File: config.mk
export PLATFORM = asap7
export DESIGN_NAME = serial_adder_flat
export DESIGN_NICKNAME = d
export VERILOG_FILES = /design/src/rtl/serial_adder_if.sv /design/src/rtl/serial_adder.sv /design/src/flat_wrapper.sv
export SDC_FILE = /design/constraint.sdc
export NUM_CORES = 1
export LEC_CHECK = 0
export BUFFER_PORTS_ARGS = -buffer_cell BUFx2_ASAP7_75t_R
export CORE_MARGIN = 1.5
export CORE_UTILIZATION = 50
export CORNER = BC
export CTS_CLUSTER_SIZE = 10
export DETAILED_ROUTE_END_ITERATION = 10
export PLACE_DENSITY = 0.73
export RECOVER_POWER = 50
export SYNTH_ARGS = -nofsm -noshare
export SYNTH_HDL_FRONTEND = slang
export SYNTH_SLANG_ARGS = --single-unit
export TNS_END_PERCENT = 30
File: constraint.sdc
# times in ps, capacitances in fF
create_clock -name clk -period 404 [get_ports clk]
set_input_delay 20.2 -clock clk [delete_from_list [all_inputs] [get_ports clk]]
set_output_delay 20.2 -clock clk [all_outputs]
set_load 2 [all_outputs]
File: src/rtl/serial_adder_if.sv
// Operand/result handshake bundle for serial_adder.
// The master drives operands and accepts results; the slave is the adder.
interface serial_adder_if #(
   parameter int WIDTH = 32
);
   logic             in_valid;
   logic             in_ready;
   logic [WIDTH-1:0] a;
   logic [WIDTH-1:0] b;
   logic             cin;
   logic             sub;
   logic             out_valid;
   logic             out_ready;
   logic [WIDTH-1:0] sum;
   logic             cout;
   logic             ovf;

   modport master (
      output in_valid, a, b, cin, sub, out_ready,
      input  in_ready, out_valid, sum, cout, ovf
   );

   modport slave (
      input  in_valid, a, b, cin, sub, out_ready,
      output in_ready, out_valid, sum, cout, ovf
   );
endinterface

File: src/rtl/serial_adder.sv
// Digit-serial adder/subtractor: WIDTH-bit result over WIDTH/DIGIT cycles, LS digit first.
// Subtraction reuses the adder as a + ~b + ~cin, so cout=1 means "no borrow".
module serial_adder #(
   parameter int WIDTH = 32,
   parameter int DIGIT = 4
) (
   input  logic          clk,
   input  logic          rst_n,
   serial_adder_if.slave bus
);
   localparam int NDIG = WIDTH / DIGIT;
   localparam int CW   = (NDIG > 1) ? $clog2(NDIG) : 1;

   localparam logic [1:0] IDLE = 2'd0;
   localparam logic [1:0] RUN  = 2'd1;
   localparam logic [1:0] DONE = 2'd2;

   generate
      if (DIGIT < 1 || DIGIT > WIDTH || (WIDTH % DIGIT) != 0) begin : g_bad_digit
         $error("serial_adder: WIDTH (%0d) must be a positive multiple of DIGIT (%0d)", WIDTH, DIGIT);
      end
   endgenerate

   logic [1:0]       state;
   logic [CW-1:0]    cnt;
   logic             carry;
   logic [WIDTH-1:0] areg;
   logic [WIDTH-1:0] breg;
   logic [WIDTH-1:0] sreg;
   logic             coutreg;
   logic             ovfreg;

   logic [DIGIT-1:0] adig;
   logic [DIGIT-1:0] bdig;
   logic [DIGIT:0]   dsum;
   logic             msbcarry;
   logic             lastdig;
   logic [WIDTH-1:0] snext;

   // One digit slice per cycle; the carry into the top bit of the slice is
   // recovered from the sum bit so the last digit can report signed overflow.
   always_comb begin
      adig     = areg[DIGIT-1:0];
      bdig     = breg[DIGIT-1:0];
      dsum     = {1'b0, adig} + {1'b0, bdig} + {{DIGIT{1'b0}}, carry};
      msbcarry = dsum[DIGIT-1] ^ adig[DIGIT-1] ^ bdig[DIGIT-1];
      snext    = WIDTH'({dsum[DIGIT-1:0], sreg} >> DIGIT);
      lastdig  = (cnt == CW'(NDIG - 1));
   end

   assign bus.in_ready  = rst_n && (state == IDLE);
   assign bus.out_valid = (state == DONE);
   assign bus.sum       = sreg;
   assign bus.cout      = coutreg;
   assign bus.ovf       = ovfreg;

   // Operands are captured only on the accept edge and then consumed from the
   // shift registers, so later changes on the input bus cannot leak in.
   always_ff @(posedge clk or negedge rst_n) begin
      if (!rst_n) begin
         state   <= IDLE;
         cnt     <= '0;
         carry   <= 1'b0;
         areg    <= '0;
         breg    <= '0;
         sreg    <= '0;
         coutreg <= 1'b0;
         ovfreg  <= 1'b0;
      end else begin
         case (state)
            IDLE: begin
               if (bus.in_valid) begin
                  areg  <= bus.a;
                  breg  <= bus.sub ? ~bus.b : bus.b;
                  carry <= bus.sub ? ~bus.cin : bus.cin;
                  cnt   <= '0;
                  state <= RUN;
               end
            end
            RUN: begin
               areg  <= areg >> DIGIT;
               breg  <= breg >> DIGIT;
               sreg  <= snext;
               carry <= dsum[DIGIT];
               cnt   <= cnt + 1'b1;
               if (lastdig) begin
                  coutreg <= dsum[DIGIT];
                  ovfreg  <= msbcarry ^ dsum[DIGIT];
                  state   <= DONE;
               end
            end
            DONE: begin
               if (bus.out_ready) begin
                  state <= IDLE;
               end
            end
            default: state <= IDLE;
         endcase
      end
   end
endmodule

File: src/flat_wrapper.sv
// flat-port wrapper written by rule: the top's interface ports become plain ports
module serial_adder_flat 
#(
   parameter int WIDTH = 32,
   parameter int DIGIT = 4
)
  (clk, rst_n, bus_in_valid, bus_a, bus_b, bus_cin, bus_sub, bus_out_ready, bus_in_ready, bus_out_valid, bus_sum, bus_cout, bus_ovf);
  serial_adder_if #(.WIDTH(WIDTH)) bus_i ();
  input  logic clk;
  input  logic rst_n;
  input wire logic [$bits(bus_i.in_valid)-1:0] bus_in_valid;
  input wire logic [$bits(bus_i.a)-1:0] bus_a;
  input wire logic [$bits(bus_i.b)-1:0] bus_b;
  input wire logic [$bits(bus_i.cin)-1:0] bus_cin;
  input wire logic [$bits(bus_i.sub)-1:0] bus_sub;
  input wire logic [$bits(bus_i.out_ready)-1:0] bus_out_ready;
  output wire logic [$bits(bus_i.in_ready)-1:0] bus_in_ready;
  output wire logic [$bits(bus_i.out_valid)-1:0] bus_out_valid;
  output wire logic [$bits(bus_i.sum)-1:0] bus_sum;
  output wire logic [$bits(bus_i.cout)-1:0] bus_cout;
  output wire logic [$bits(bus_i.ovf)-1:0] bus_ovf;
  assign bus_i.in_valid = bus_in_valid;
  assign bus_i.a = bus_a;
  assign bus_i.b = bus_b;
  assign bus_i.cin = bus_cin;
  assign bus_i.sub = bus_sub;
  assign bus_i.out_ready = bus_out_ready;
  assign bus_in_ready = bus_i.in_ready;
  assign bus_out_valid = bus_i.out_valid;
  assign bus_sum = bus_i.sum;
  assign bus_cout = bus_i.cout;
  assign bus_ovf = bus_i.ovf;
  serial_adder #(.WIDTH(WIDTH), .DIGIT(DIGIT)) u_core (.clk(clk), .rst_n(rst_n), .bus(bus_i));
endmodule
; ---- After elaboration in Yosys (flattened, before gate mapping)
; Cells that the tools add are included.
[op_classes]
n_bitwise = 5
n_reduce_logical = 6
n_eq_ne = 6
muxes = 14
n_addsub = 3
[ops]
columns = cell, count
row1 = 32-bit one-hot mux with 2 select lines, 2
row2 = 32-bit two-way mux, 3
row3 = 32-bit inverter, 1
row4 = 2-bit two-way mux, 3
row5 = 2-bit one-hot mux with 3 select lines, 1
row6 = 3-bit one-hot mux with 2 select lines, 1
row7 = 4-bit by 4-bit adder with 5-bit output, 1
row8 = 5-bit by 1-bit adder with 5-bit output, 1
row9 = "2-bit != test, second input constant", 2
row10 = 2-bit AND reduction, 2
row11 = "3-bit by 1-bit adder with 3-bit output, second input constant", 1
row12 = "3-bit equality test, second input constant", 1
row13 = 3-bit two-way mux, 1
row14 = 3-bit AND reduction, 1
row15 = 1-bit bitwise XOR, 3
row16 = "2-bit by 1-bit equality test with 1-bit output, second input constant", 1
row17 = "2-bit equality test, second input constant", 1
row18 = 2-bit logical NOT, 1
row19 = 1-bit two-way mux, 2
row20 = "2-bit by 1-bit != test with 1-bit output, second input constant", 1
row21 = 1-bit one-hot mux with 2 select lines, 1
row22 = 2-bit nonzero test, 1
row23 = 1-bit logical AND, 1
row24 = 1-bit inverter, 1
[totals]
wordCells = 42
in_bits = 70
register_bits = 104
out_inout_bits = 36

; ---- Depth between registers and ports, before layout
; Gate-level depths: netlist (run 1).
[logic_depth]
depth_word = 5
ltp_mapped = 9
depth_no_buf = 9

; ---- Worst setup path before layout (run 1)
; Ideal clock, no wire load.
[synth_path]
path_kind = flip-flop to flip-flop
start = register u_core.areg[0]
end = register u_core.sreg[31] (netlist: u_core.bus.sum[31])
arrival_ps = 209.2
setup_time_ps = 14.8
path_stages_with_launch = 10
setup_slack_ps = 180.0
path_buffers = 0
synth_period_minus_slack_ps = 224.0
required_time_ps = 389.2
path_cell_list = DFFASRHQNx1 -> INVx1 -> FAx1 -> INVx1 -> FAx1 -> FAx1 -> XNOR2x2 -> XNOR2x2 -> AND2x2 -> AO21x1
[synth_between]
elab_chain_len = 2
[synth_rtl]
columns = element, line_no
row1 = start: declaration, serial_adder.sv:27  ; logic [WIDTH-1:0] areg;
row2 = start signal: assignment, serial_adder.sv:73  ; areg <= bus.a;
row3 = start signal: assignment, serial_adder.sv:81  ; areg <= areg >> DIGIT;
row4 = 4-bit by 4-bit adder with 5-bit output, serial_adder.sv:45  ; dsum = {1'b0, adig} + {1'b0, bdig} + {{DIGIT{1'b0}}, carry};
row5 = 5-bit by 1-bit adder with 5-bit output, serial_adder.sv:45
row6 = end signal: assignment, serial_adder.sv:83  ; sreg <= snext;
row7 = end: declaration, serial_adder.sv:29  ; logic [WIDTH-1:0] sreg;
; No other way between the ends.
; A chain may end at the register's enable or synchronous reset.

; ---- Worst setup path in the final report (run 1)
[layout_path]
start = input port rst_n
end = output port bus_in_ready
[layout_between]
elab_chain_len = 1
[layout_rtl]
columns = element, line_no
row1 = start: declaration, flat_wrapper.sv:10  ; input logic rst_n;
row2 = 1-bit logical AND, serial_adder.sv:51  ; assign bus.in_ready = rst_n && (state == IDLE);
row3 = end: declaration, flat_wrapper.sv:17  ; output wire logic [$bits(bus_i.in_ready)-1:0] bus_in_ready;
; No other way between the ends.

==> results of run 1 <==
## metrics by stage
step / instances / area (um2) / worst slack [ps] / util (%)
2_1_floorplan: 612 / 84.9 / 180 / -
3_3_place_gp: 771 / 92.2 / 152 / 58.8
3_5_place_dp: 771 / 92.2 / 151 / 58.8
4_1_cts: 852 / 99.1 / 147 / 63.2
5_1_grt: 862 / 99.8 / 106 / 63.6
6_report: 862 / 99.8 / 117 / 63.6
## worst paths after layout
kind / to / cells after the start / from / slack, ps
worst max-delay path: bus_in_ready / 6 / rst_n / 117
worst min-delay path: u_core.breg[1] / 4 / bus_b[1] / 3
worst max register to register: u_core.breg[7] / 4 / u_core.state[0] / 140
worst min register to register: u_core.breg[11] / 1 / u_core.breg[11] / 39
max in group asynchronous: u_core.areg[18] / 4 / rst_n / 265
min in group asynchronous: u_core.breg[29] / 4 / rst_n / 65
## kinds of logic (layout without fill, tap and decap cells)
logic type      after synthesis  count (layout)  synth area share, %
compound gates              165             165                 25.4
xor+xnor                     36              36                 7.18
fa+ha+maj                     5               5                 1.09
buf+inv                     122             280                 8.85
flops                       104             104                 49.1
other cells                   1             104               0.0544
simple gates                 76              76                 8.38
## synthesized netlist by cell type, drive strengths merged
master     number  share of area (%)
AND2            4               0.51
AND3            3               0.33
AO21            5               0.54
AO22            8                1.3
AO32            1               0.15
AOI21          28                4.1
BUF            44                4.5
DFFASRHQN     104                 49
FA              3               0.76
INV            78                4.3
MAJ             2               0.33
NAND2           7               0.76
NOR2            2               0.22
OA21           35                4.4
OA211          28                4.1
OA22           26                4.7
OAI21           2               0.29
OAI22          32                5.8
OR2             1               0.11
OR3            57                6.2
OR4             2               0.25
TIEHI           1              0.054
XNOR2          35                7.0
XOR2            1               0.20
## cell type report
| class | instances | area share (%) |
|---|---|---|
| tap | 92 | 2.69 |
| timing repair buffer | 186 | 13.7 |
| clock buffer | 10 | 1.15 |
| sequential | 104 | 39.5 |
| multi-input combinational | 282 | 33.9 |
| inverter | 78 | 3.48 |
| clock inverter | 6 | 1.02 |
| tie | 104 | 4.56 |
## routing by layer
| layer | GRT usage, % | part of all wire, % |
|---|---|---|
| M2 | 18.9 | 36 |
| M3 | 16.0 | 50 |
| M4 | 2.99 | 11 |
| M5 | 2.22 | 3.5 |
| M6 | 0 | 0 |
| M7 | 0 | 0 |
## worst min-delay path, delay by kind of cell
family,cells,cell delay (ps)
AO/OA/AOI/OAI,2,19
XOR/XNOR,1,17
buffers and inverters,1,11
## flip-flops by register name, summed over array words and instances, names as in the netlist
signal           count
u_core.areg         32
u_core.breg         32
u_core.bus.cout      1
u_core.bus.ovf       1
u_core.bus.sum      32
u_core.carry         1
u_core.cnt           3
u_core.state         2
## where the power goes
part / internal (mW) / leakage, nW / switching (mW) / total (mW)
logic: 0.581 / 33.0 / 0.536 / 1.12
clock network: 0.0828 / 1.38 / 0.144 / 0.227
registers: 0.632 / 12.0 / 0.121 / 0.753
total: 1.30 / 46.4 / 0.801 / 2.10
## what timing repair did
item,4_1_cts,5_1_grt
gates resized for setup,0,0
hold buffers,65,10
hold endpoints to repair,87,10
setup endpoints to repair,0,0
==> results by group, run 1 <==
Status
  – Run status: complete, but fails checks
  – Failing checks: max-capacitance violations, max-slew violations

Floorplanning
  – Area of the core region: 157 um2
  – Ports placed on the boundary: between 100 and 150
  – Placement row count: 46
  – DIE HEIGHT: 15.7 um
  – Die ar.: 246 um2
  – Starting Density: 51.2%
  – Die outline width: roughly 16 um

Global routing
  – Total global routing overflow: 0
  – Vias in the first global route: 5467
  – Global routing usage summed across all routing layers: under 10%
  – Largest net degree at the start of global routing: 106
  – Wire length of the first global-routing pass: 2.64 mm

Timing
  – Fin Hold WS: 2.79 ps
  – Max transition margin: -8.18%
  – Unrepaired setup endpoints after global routing: no
  – Final hold violation count: 0
  – Final critical delay including setup and external delays: ~290 ps
  – Clock tree skew after final layout: 4.87 ps
  – Achievable Freq: 3490 MHz
  – Setup_tns: 0 ps
  – Finish-stage setup viols: 0
  – Pin slew with the least headroom to its limit: 346 ps
  – Final count of pins violating max slew: 106
  – Final critical-path share of the clock period: a little under three quarters

Final layout
  – Storage element area: between 30 and 40 um2
  – Commonest non-fill, non-tap cells in the layout: BUFx2, DFFASRHQNx1, TIEHIx1
  – Leading cell type in the layout, fill and taps excluded: BUFx2
  – Footprint of the multi-input gates: roughly 34 um2
  – Post-layout nets: 838
  – Ratio of cells with drive above 1 in the final layout: 43.6%
  – Layout-stage area growth over the synthesis result: 24.1%
  – Ant. Diodes: 0
  – Number of fill cells: 788

Setup path
  – Critical path data required time: roughly 380 ps
  – Cell family with the largest share of critical-path delay: buffers and inverters
  – Cells along the critical path: BUFx2, BUFx2, BUFx2, BUFx2, AND3x1, BUFx2
  – Worst Setup Path Type: input pin to output port
  – Highest net fanout along the worst path: approximately 110
  – Worst path slowest cell: BUFx2
  – Crit path buf inv count: 5
  – Cell repeated most along the worst path: BUFx2
  – Crit start category: input pin
  – Data arrival at the endpoint of the critical path: ~270 ps
  – Worst setup EP type: output port
  – Longest individual stage delay on the worst path: 125 ps

Place
  – Quantity of I/O buffers inserted on ports: 105
  – HPWL Detailed: 1.09 mm
  – Final RePlAce weighted congestion: around 0.58

Job
  – Count of maximum capacitance violations: 1

Clock tree
  – Maximum number of buffers from clock root to sink: 2
  – Inserted Clock Buffers: 9
  – Buffer count from post-CTS setup fixing: 0
  – CTS sink cnt: about 100
  – TritonCTS clock tree: done
  – Clock-pin slew on the worst setup and hold paths: between 20 and 25 ps
  – Number of levels the H-tree was split into: 3
  – Clock network latency to the later pin of the worst-skew pair: 53 ps
  – Master cell of the clock root buffer: BUFx4

Drt
  – Detailed-route wire length: 1.65 mm
  – Count of TritonRoute iterations in the first routing pass: 4
  – Sum of M3 wire segment lengths after detailed routing: 816 um
  – Routed M2 length: 596 um
  – Residual DRC count: 0
  – Drt wl/cell: 1.91 um
  – Total via count in the routed design: ~5800
  – Antenna violation net count after detailed routing: 0
  – Routed length on M4: 176 um
  – Number of DRC markers after the initial detailed-route iteration: 243
  – Vias per std cell: 6.75

Yosys
  – Yosys warns: 1
  – Post-Syn Area per Cell: 0.158 um2
  – Cell count after synthesis: 509
  – Fraction of the yosys area taken by sequential cells: 49.1%
  – Count of state elements after synthesis: 104
  – Netlist cell types: 29
  – Cell area after technology mapping: 80.4 um2

Power
  – Pleak: 46.4 nW
  – Post-layout power: between 2 and 2.5 mW
  – Total power divided by cell area: ~21000 nW/um2
  – Max IR drop VDD: about 0.0062 V

Min path
  – Class of the tightest hold or removal check: input pin to flop
(Power assumes the default switching activity.)
==> run 2: changes to the inputs <==
==> constraint.sdc (replaced) <==
# times in ps, capacitances in fF
create_clock -name clk -period 275 [get_ports clk]
set_input_delay 13.75 -clock clk [delete_from_list [all_inputs] [get_ports clk]]
set_output_delay 13.75 -clock clk [all_outputs]
set_load 2 [all_outputs]
==> run 2 against run 1 <==
  * The run ends with max-capacitance violations, max-slew violations, negative setup slack unresolved
  * Clock power is 38% higher
  * Worst hold slack worse by 0.73 ps
  * Sequential power grew 46%
  * Non-clock buffer count increased by 36
  * Routed wire length up 5.3%
  * Sequential cell count unchanged
  * Combinational power increased by 50%
  * Via count up 3.4%
  * Critical path type is now flop to output port
  * Highest routed layer unchanged
==> results by group, run 2 (synthesized netlist as in run 1, its figures left out) <==
Floorplanning
  – Starting Density: 51.2% (unchanged)
  – DIE HEIGHT: 15.7 um (unchanged)
  – Die ar.: 246 um2 (unchanged)
  – Ports placed on the boundary: 106 (unchanged)
  – Placement row count: 46 (unchanged)
  – Die outline width: 15.7 um (unchanged)
  – Area of the core region: 157 um2 (unchanged)

Drt
  – Detailed-route wire length: 1.74 mm (was 1.65 mm)
  – Residual DRC count: 0 (unchanged)
  – Drt wl/cell: 1.93 um (was 1.91 um)
  – Routed length on M4: 162 um (was 176 um)
  – Sum of M3 wire segment lengths after detailed routing: 869 um (was 816 um)
  – Antenna violation net count after detailed routing: 0 (unchanged)
  – Count of TritonRoute iterations in the first routing pass: 4 (unchanged)
  – Vias per std cell: 6.70 (was 6.75)
  – Number of DRC markers after the initial detailed-route iteration: 271 (was 243)
  – Total via count in the routed design: 6021 (was 5821)
  – Routed M2 length: 621 um (was 596 um)

Setup path
  – Startpoint of the worst-slack reg-to-reg timing path: u_core.state[1] (was u_core.state[0])
  – Longest individual stage delay on the worst path: 59 ps (was 125 ps)
  – Crit start category: flop (was input pin)
  – Cells along the critical path: INVx3, BUFx6f, AND2x2, BUFx2 (was BUFx2, BUFx2, BUFx2, BUFx2, AND3x1, BUFx2)
  – Highest net fanout along the worst path: 86 (was 105)
  – R2R setup slack: 26 ps (was 140 ps)
  – Worst Setup Path Type: flop to output port (was input pin to output port)
  – Worst setup EP type: output port (unchanged)
  – Cell count of the worst reg-to-reg path: 5 (was 4)
  – End of the worst register-to-register path: u_core.areg[0] (was u_core.breg[7])
  – Worst path slowest cell: DFFASRHQNx1 (was BUFx2)
  – Data arrival at the endpoint of the critical path: 263 ps (was 267 ps)
  – Critical path data required time: 261 ps (was 384 ps)

Timing
  – Pin slew with the least headroom to its limit: 425 ps (was 346 ps)
  – Clock tree skew after final layout: 3.57 ps (was 4.87 ps)
  – Unrepaired setup endpoints after global routing: no (unchanged)
  – Final hold violation count: 0 (unchanged)
  – Final critical-path share of the clock period: 101%
  – Max transition margin: -32.8% (was -8.18%)
  – Worst Slack Setup Final: -2.21 ps (was 117 ps)
  – Final count of pins violating max slew: 105 (was 106)
  – Final critical delay including setup and external delays: 277 ps
  – Finish-stage setup viols: 1 (was 0)
  – Achievable Freq: 3610 MHz

Final layout
  – Commonest non-fill, non-tap cells in the layout: BUFx2, DFFASRHQNx1, TIEHIx1 (unchanged)
  – Design Area, Final: 102 um2 (was 99.8 um2)
  – Post-route non-filler standard cell count: 898 (was 862)
  – Leading cell type in the layout, fill and taps excluded: BUFx2 (unchanged)
  – Post-layout nets: 874 (was 838)
  – Ratio of cells with drive above 1 in the final layout: 46.2% (was 43.6%)
  – Layout-stage area growth over the synthesis result: 27.0% (was 24.1%)
  – Ant. Diodes: 0 (unchanged)

Status
  – Run status: complete, but fails checks (unchanged)
  – Failing checks: max-capacitance violations, max-slew violations, negative setup slack (was max-capacitance violations, max-slew violations)

Clock tree
  – Master cell of the clock root buffer: BUFx4 (unchanged)
  – TritonCTS clock tree: done (unchanged)
  – Number of levels the H-tree was split into: 3 (unchanged)
  – Clock network latency to the later pin of the worst-skew pair: 49 ps (was 53 ps)
  – Inserted Clock Buffers: 9 (unchanged)
  – CTS sink cnt: 104 (unchanged)
  – Clock-pin slew on the worst setup and hold paths: 23 ps (about the same)
  – Maximum number of buffers from clock root to sink: 2 (unchanged)

Min path
  – Hold Path Origin: bus_a[9] (was bus_b[1])
  – Worst hold path stage count: 5 (was 4)
  – Class of the tightest hold or removal check: input pin to flop (unchanged)
  – Endpoint of the worst hold path: u_core.areg[9] (was u_core.breg[1])

Global routing
  – Vias in the first global route: 5699 (was 5467)
  – Largest net degree at the start of global routing: 105 (was 106)
  – Wire length of the first global-routing pass: 2.76 mm (was 2.64 mm)
  – Global routing usage summed across all routing layers: 8.54% (was 8.17%)
  – Total global routing overflow: 0 (unchanged)

Power
  – Pint: 1.92 mW (was 1.30 mW)
  – Combinational fraction of design power: 54.2% (was 53.3%)
  – Switching part of the total power: 38.0% (was 38.2%)
  – Net switching power of the design: 1.18 mW (was 801 uW)
  – Post-layout power: 3.09 mW (was 2.10 mW)
  – Clock network fraction of total power: 10.1% (was 10.8%)
  – Pleak: 48.5 nW (was 46.4 nW)
  – Max IR drop VDD: 0.00860 V (was 0.00621 V)
  – Total power divided by cell area: 30300 nW/um2 (was 21000 nW/um2)
  – Flop pwr share: 35.7% (was 35.9%)

Place
  – HPWL Detailed: 1.10 mm (was 1.09 mm)
  – Standard cell area after detailed placement: 92.4 um2 (was 92.2 um2)
  – Inst Count DP: 772 (was 771)
  – Post-place setup slack: 42.3 ps (was 151 ps)
  – Final RePlAce weighted congestion: 0.570 (was 0.577)
  – Quantity of I/O buffers inserted on ports: 105 (unchanged)

Job
  – Count of maximum capacitance violations: 1 (unchanged)
run 2: changes by cell type in the layout (fill, tap and decap cells not counted), sizes merged:
cell     delta
BUF        +36
INV         +2
CKINVDC     -2
run 2: worst max-delay path, delay by kind of cell (launching register included):
family                 cells  cell delay [ps]
DFF                        1               59
buffers and inverters      3               53
and+or+nand+nor            1               45
run 2: timing repair:
item | CTS | global route
setup buffers | 0 | 4
endpoints found under the hold margin | 83 | 14
gates resized for setup | 0 | 0
hold buffers | 95 | 11
endpoints found under the setup margin | 0 | 1
run 2: cell type report:
class / instances / area [um2]
Sequential cell: 104 / 39.4
Multi-Input combinational cell: 282 / 33.8
Timing Repair Buffer: 222 / 16.5
Fill cell: 810 / 54.9
Tap cell: 92 / 2.68
Clock inverter: 6 / 0.496
Inverter: 78 / 3.47
Clock buffer: 10 / 1.15
Tie cell: 104 / 4.55
run 2: worst max path at each step:
stage                          from                  to  slack, ps  cells after the start
floorplan            u_core.areg[0]  u_core.bus.sum[31]         51                      9
global placement     u_core.areg[0]  u_core.bus.sum[31]         47                      9
detailed placement   u_core.areg[0]  u_core.bus.sum[31]         42                      9
CTS                 u_core.state[1]       bus_out_valid         32                      4
global route        u_core.state[1]       bus_out_valid          2                      4
finish              u_core.state[1]       bus_out_valid         -2                      4
run 2: power groups by stage:
stage	registers [mW]	logic [mW]	clock network [mW]
2_1_floorplan	1.09	1.45	0
3_3_place_gp	1.11	1.61	0
3_5_place_dp	1.12	1.62	0
4_1_cts	1.10	1.66	0.318
5_1_grt	1.12	1.75	0.335
6_report	1.10	1.68	0.314
run 2: through the flow:
stage	hold slack, ps	utilization [%]	setup TNS [ps]
3_3_place_gp	27.3	58.9	0
5_1_grt	0.417	65.0	0
3_5_place_dp	27.7	58.9	0
4_1_cts	0.0162	64.3	0
2_1_floorplan	-3.15	-	0
6_report	2.06	65.0	-2.21
run 2: per-layer routing:
| metal | part of all wire (%) | global-route usage [%] | up-vias |
|---|---|---|---|
| M1 | - | - | 2208 |
| M2 | 36 | 19.3 | 3357 |
| M3 | 50 | 17.1 | 381 |
| M4 | 9.3 | 2.09 | 75 |
| M5 | 4.7 | 3.21 | 0 |
| M6 | 0 | 0 | 0 |
| M7 | 0 | 0 | - |
==> run 3: changes to the inputs <==
--- a/config.mk
+++ b/config.mk
@@ -9,9 +9,10 @@
 export CORE_MARGIN = 1.5
 export CORE_UTILIZATION = 50
 export CORNER = BC
+export CTS_BUF_LIST = BUFx16f_ASAP7_75t_R
 export CTS_CLUSTER_SIZE = 10
 export DETAILED_ROUTE_END_ITERATION = 10
-export PLACE_DENSITY = 0.73
+export PLACE_DENSITY = 0.76
 export RECOVER_POWER = 50
 export SYNTH_ARGS = -nofsm -noshare
 export SYNTH_HDL_FRONTEND = slang
==> constraint.sdc (replaced) <==
# times in ps, capacitances in fF
create_clock -name clk -period 247 [get_ports clk]
set_input_delay 12.35 -clock clk [delete_from_list [all_inputs] [get_ports clk]]
set_output_delay 12.35 -clock clk [all_outputs]
set_load 2 [all_outputs]
==> run 3 against run 2 <==
  * Largest power group unchanged
  * Critical path depth is 5 higher
  * Worst hold slack got worse by 0.28 ps
  * The run ends with max-capacitance violations, max-slew violations unresolved
  * Total power is 18% higher
  * Register-to-register slack got worse by 15 ps
==> results by group, run 3 (synthesized netlist as in run 1, its figures left out) <==
Timing
  – Worst Slack Setup Final: 11.5 ps (was -2.21 ps)
  – Finish-stage setup viols: 0 (was 1)
  – Pin slew with the least headroom to its limit: 355 ps (was 425 ps)
  – Final critical-path share of the clock period: 95.4%
  – Achievable Freq: 4250 MHz
  – Final critical delay including setup and external delays: 236 ps
  – Setup_tns: 0 ps (was -2.21 ps)
  – Max transition margin: -10.9% (was -32.8%)
  – Clock tree skew after final layout: 2.88 ps (was 3.57 ps)
  – Final hold violation count: 0 (unchanged)
  – Final count of pins violating max slew: 105 (unchanged)
  – Unrepaired setup endpoints after global routing: no (unchanged)

Power
  – Pleak: 46.8 nW (was 48.5 nW)
  – Post-layout power: 3.64 mW (was 3.09 mW)
  – Total power divided by cell area: 37100 nW/um2 (was 30300 nW/um2)
  – Max IR drop VDD: 0.0111 V (was 0.00860 V)

Setup path
  – Cell repeated most along the worst path: FAx1
  – Data arrival at the endpoint of the critical path: 258 ps (was 263 ps)
  – Highest net fanout along the worst path: 2 (was 86)
  – Crit path buf inv count: 2 (was 3)
  – Crit start category: flop (unchanged)
  – Cell family with the largest share of critical-path delay: adder cells (was flip-flops)
  – Critical path data required time: 269 ps (was 261 ps)
  – Longest individual stage delay on the worst path: 44 ps (was 59 ps)
  – Worst path slowest cell: DFFASRHQNx1 (unchanged)
  – Worst Setup Path Type: flop to flop (was flop to output port)
  – Worst setup EP type: flop (was output port)
  – Cells along the critical path: INVx1, FAx1, INVx1, FAx1, FAx1, XNOR2x2, XNOR2x2, AND2x2, AO21x1 (was INVx3, BUFx6f, AND2x2, BUFx2)
  – R2R setup slack: 11 ps (was 26 ps)

Final layout
  – Post-layout nets: 795 (was 874)
  – Leading cell type in the layout, fill and taps excluded: BUFx2 (unchanged)
  – Ant. Diodes: 0 (unchanged)
  – Ratio of cells with drive above 1 in the final layout: 40.0% (was 46.2%)
  – Design Area, Final: 98.1 um2 (was 102 um2)
  – Commonest non-fill, non-tap cells in the layout: BUFx2, DFFASRHQNx1, TIEHIx1 (unchanged)
  – Layout-stage area growth over the synthesis result: 22.0% (was 27.0%)
  – Post-route non-filler standard cell count: 819 (was 898)

Place
  – Inst Count DP: 776 (was 772)
  – Post-place setup slack: 15.2 ps (was 42.3 ps)
  – HPWL Detailed: 1.11 mm (was 1.10 mm)
  – Quantity of I/O buffers inserted on ports: 105 (unchanged)
  – Final RePlAce weighted congestion: 0.579 (was 0.570)
  – Standard cell area after detailed placement: 92.9 um2 (was 92.4 um2)

Floorplanning
  – Starting Density: 51.2% (unchanged)
  – Area of the core region: 157 um2 (unchanged)
  – DIE HEIGHT: 15.7 um (unchanged)
  – Die ar.: 246 um2 (unchanged)
  – Placement row count: 46 (unchanged)
  – Die outline width: 15.7 um (unchanged)
  – Ports placed on the boundary: 106 (unchanged)

Drt
  – Residual DRC count: 0 (unchanged)
  – Number of DRC markers after the initial detailed-route iteration: 148 (was 271)
  – Routed M2 length: 589 um (was 621 um)
  – Count of TritonRoute iterations in the first routing pass: 4 (unchanged)
  – Sum of M3 wire segment lengths after detailed routing: 792 um (was 869 um)
  – Detailed-route wire length: 1.63 mm (was 1.74 mm)
  – Routed length on M4: 165 um (was 162 um)
  – Drt wl/cell: 1.99 um (was 1.93 um)
  – Total via count in the routed design: 5692 (was 6021)
  – Antenna violation net count after detailed routing: 0 (unchanged)
  – Vias per std cell: 6.95 (was 6.70)

Clock tree
  – Maximum number of buffers from clock root to sink: 2 (unchanged)
  – CTS sink cnt: 104 (unchanged)
  – Inserted Clock Buffers: 9 (unchanged)
  – Master cell of the clock root buffer: BUFx16f (was BUFx4)
  – Number of levels the H-tree was split into: 3 (unchanged)
  – TritonCTS clock tree: done (unchanged)
  – Buffer count from post-CTS setup fixing: 0 (unchanged)
  – Clock-pin slew on the worst setup and hold paths: 10 ps (was 23 ps)
  – Clock network latency to the later pin of the worst-skew pair: 38 ps (was 49 ps)

Global routing
  – Wire length of the first global-routing pass: 2.63 mm (was 2.76 mm)
  – Global routing usage summed across all routing layers: 8.13% (was 8.54%)
  – Total global routing overflow: 0 (unchanged)
  – Vias in the first global route: 5286 (was 5699)
  – Largest net degree at the start of global routing: 105 (unchanged)

Min path
  – Class of the tightest hold or removal check: input pin to flop (unchanged)

Status
  – Failing checks: max-capacitance violations, max-slew violations (was max-capacitance violations, max-slew violations, negative setup slack)
  – Run status: complete, but fails checks (unchanged)

Job
  – Count of maximum capacitance violations: 1 (unchanged)
-- run 3: stage by stage --
| step | hold WS [ps] | utilization [%] |
|---|---|---|
| 4_1_cts | 0.0211 | 62.5 |
| 3_5_place_dp | 26.2 | 59.2 |
| 5_1_grt | 0.0309 | 62.5 |
| 2_1_floorplan | -4.55 | - |
| 3_3_place_gp | 25.9 | 59.2 |
| 6_report | 1.78 | 62.5 |
-- run 3: cell type report --
type,count,area [um2]
fill,797,58.9
sequential,104,39.4
multi-input combinational,282,33.8
timing repair buffer,143,10.9
tie,104,4.55
inverter,78,3.47
clock buffer,9,2.89
tap,92,2.68
clock inverter,7,0.394
-- run 3: per-layer routing --
metal	share of wire, %	track usage, %	up-vias
M7	0	0	-
M6	0	0	0
M5	4.8	3.12	0
M4	10	2.28	62
M3	49	15.5	381
M2	36	19.0	3199
M1	-	-	2050
-- run 3: final timing paths --
path | from | cells after the start | to
max in group asynchronous | rst_n | 2 | u_core.breg[13]
min reg2reg | u_core.breg[11] | 1 | u_core.breg[11]
max | u_core.areg[0] | 9 | u_core.bus.sum[31]
max reg2reg | u_core.areg[0] | 9 | u_core.bus.sum[31]
min | bus_a[7] | 4 | u_core.areg[7]
min in group asynchronous | rst_n | 2 | u_core.bus.sum[16]
-- run 3: worst min-delay path: stages --
cell and delay, ps:
BUFx2 10, INVx1 5, OA211x2 18, AOI21x1 6
-- run 3: report_power, final --
group | switching [mW] | leakage (nW) | internal (mW)
combinational | 0.883 | 31.7 | 0.940
sequential | 0.195 | 12.0 | 1.04
clock | 0.242 | 3.15 | 0.340
total | 1.32 | 46.8 | 2.32
-- run 3: timing repair --
action                                 4_1_cts  5_1_grt
endpoints found under the hold margin       23        0
gates resized for setup                      0        0
hold buffers                                27        0
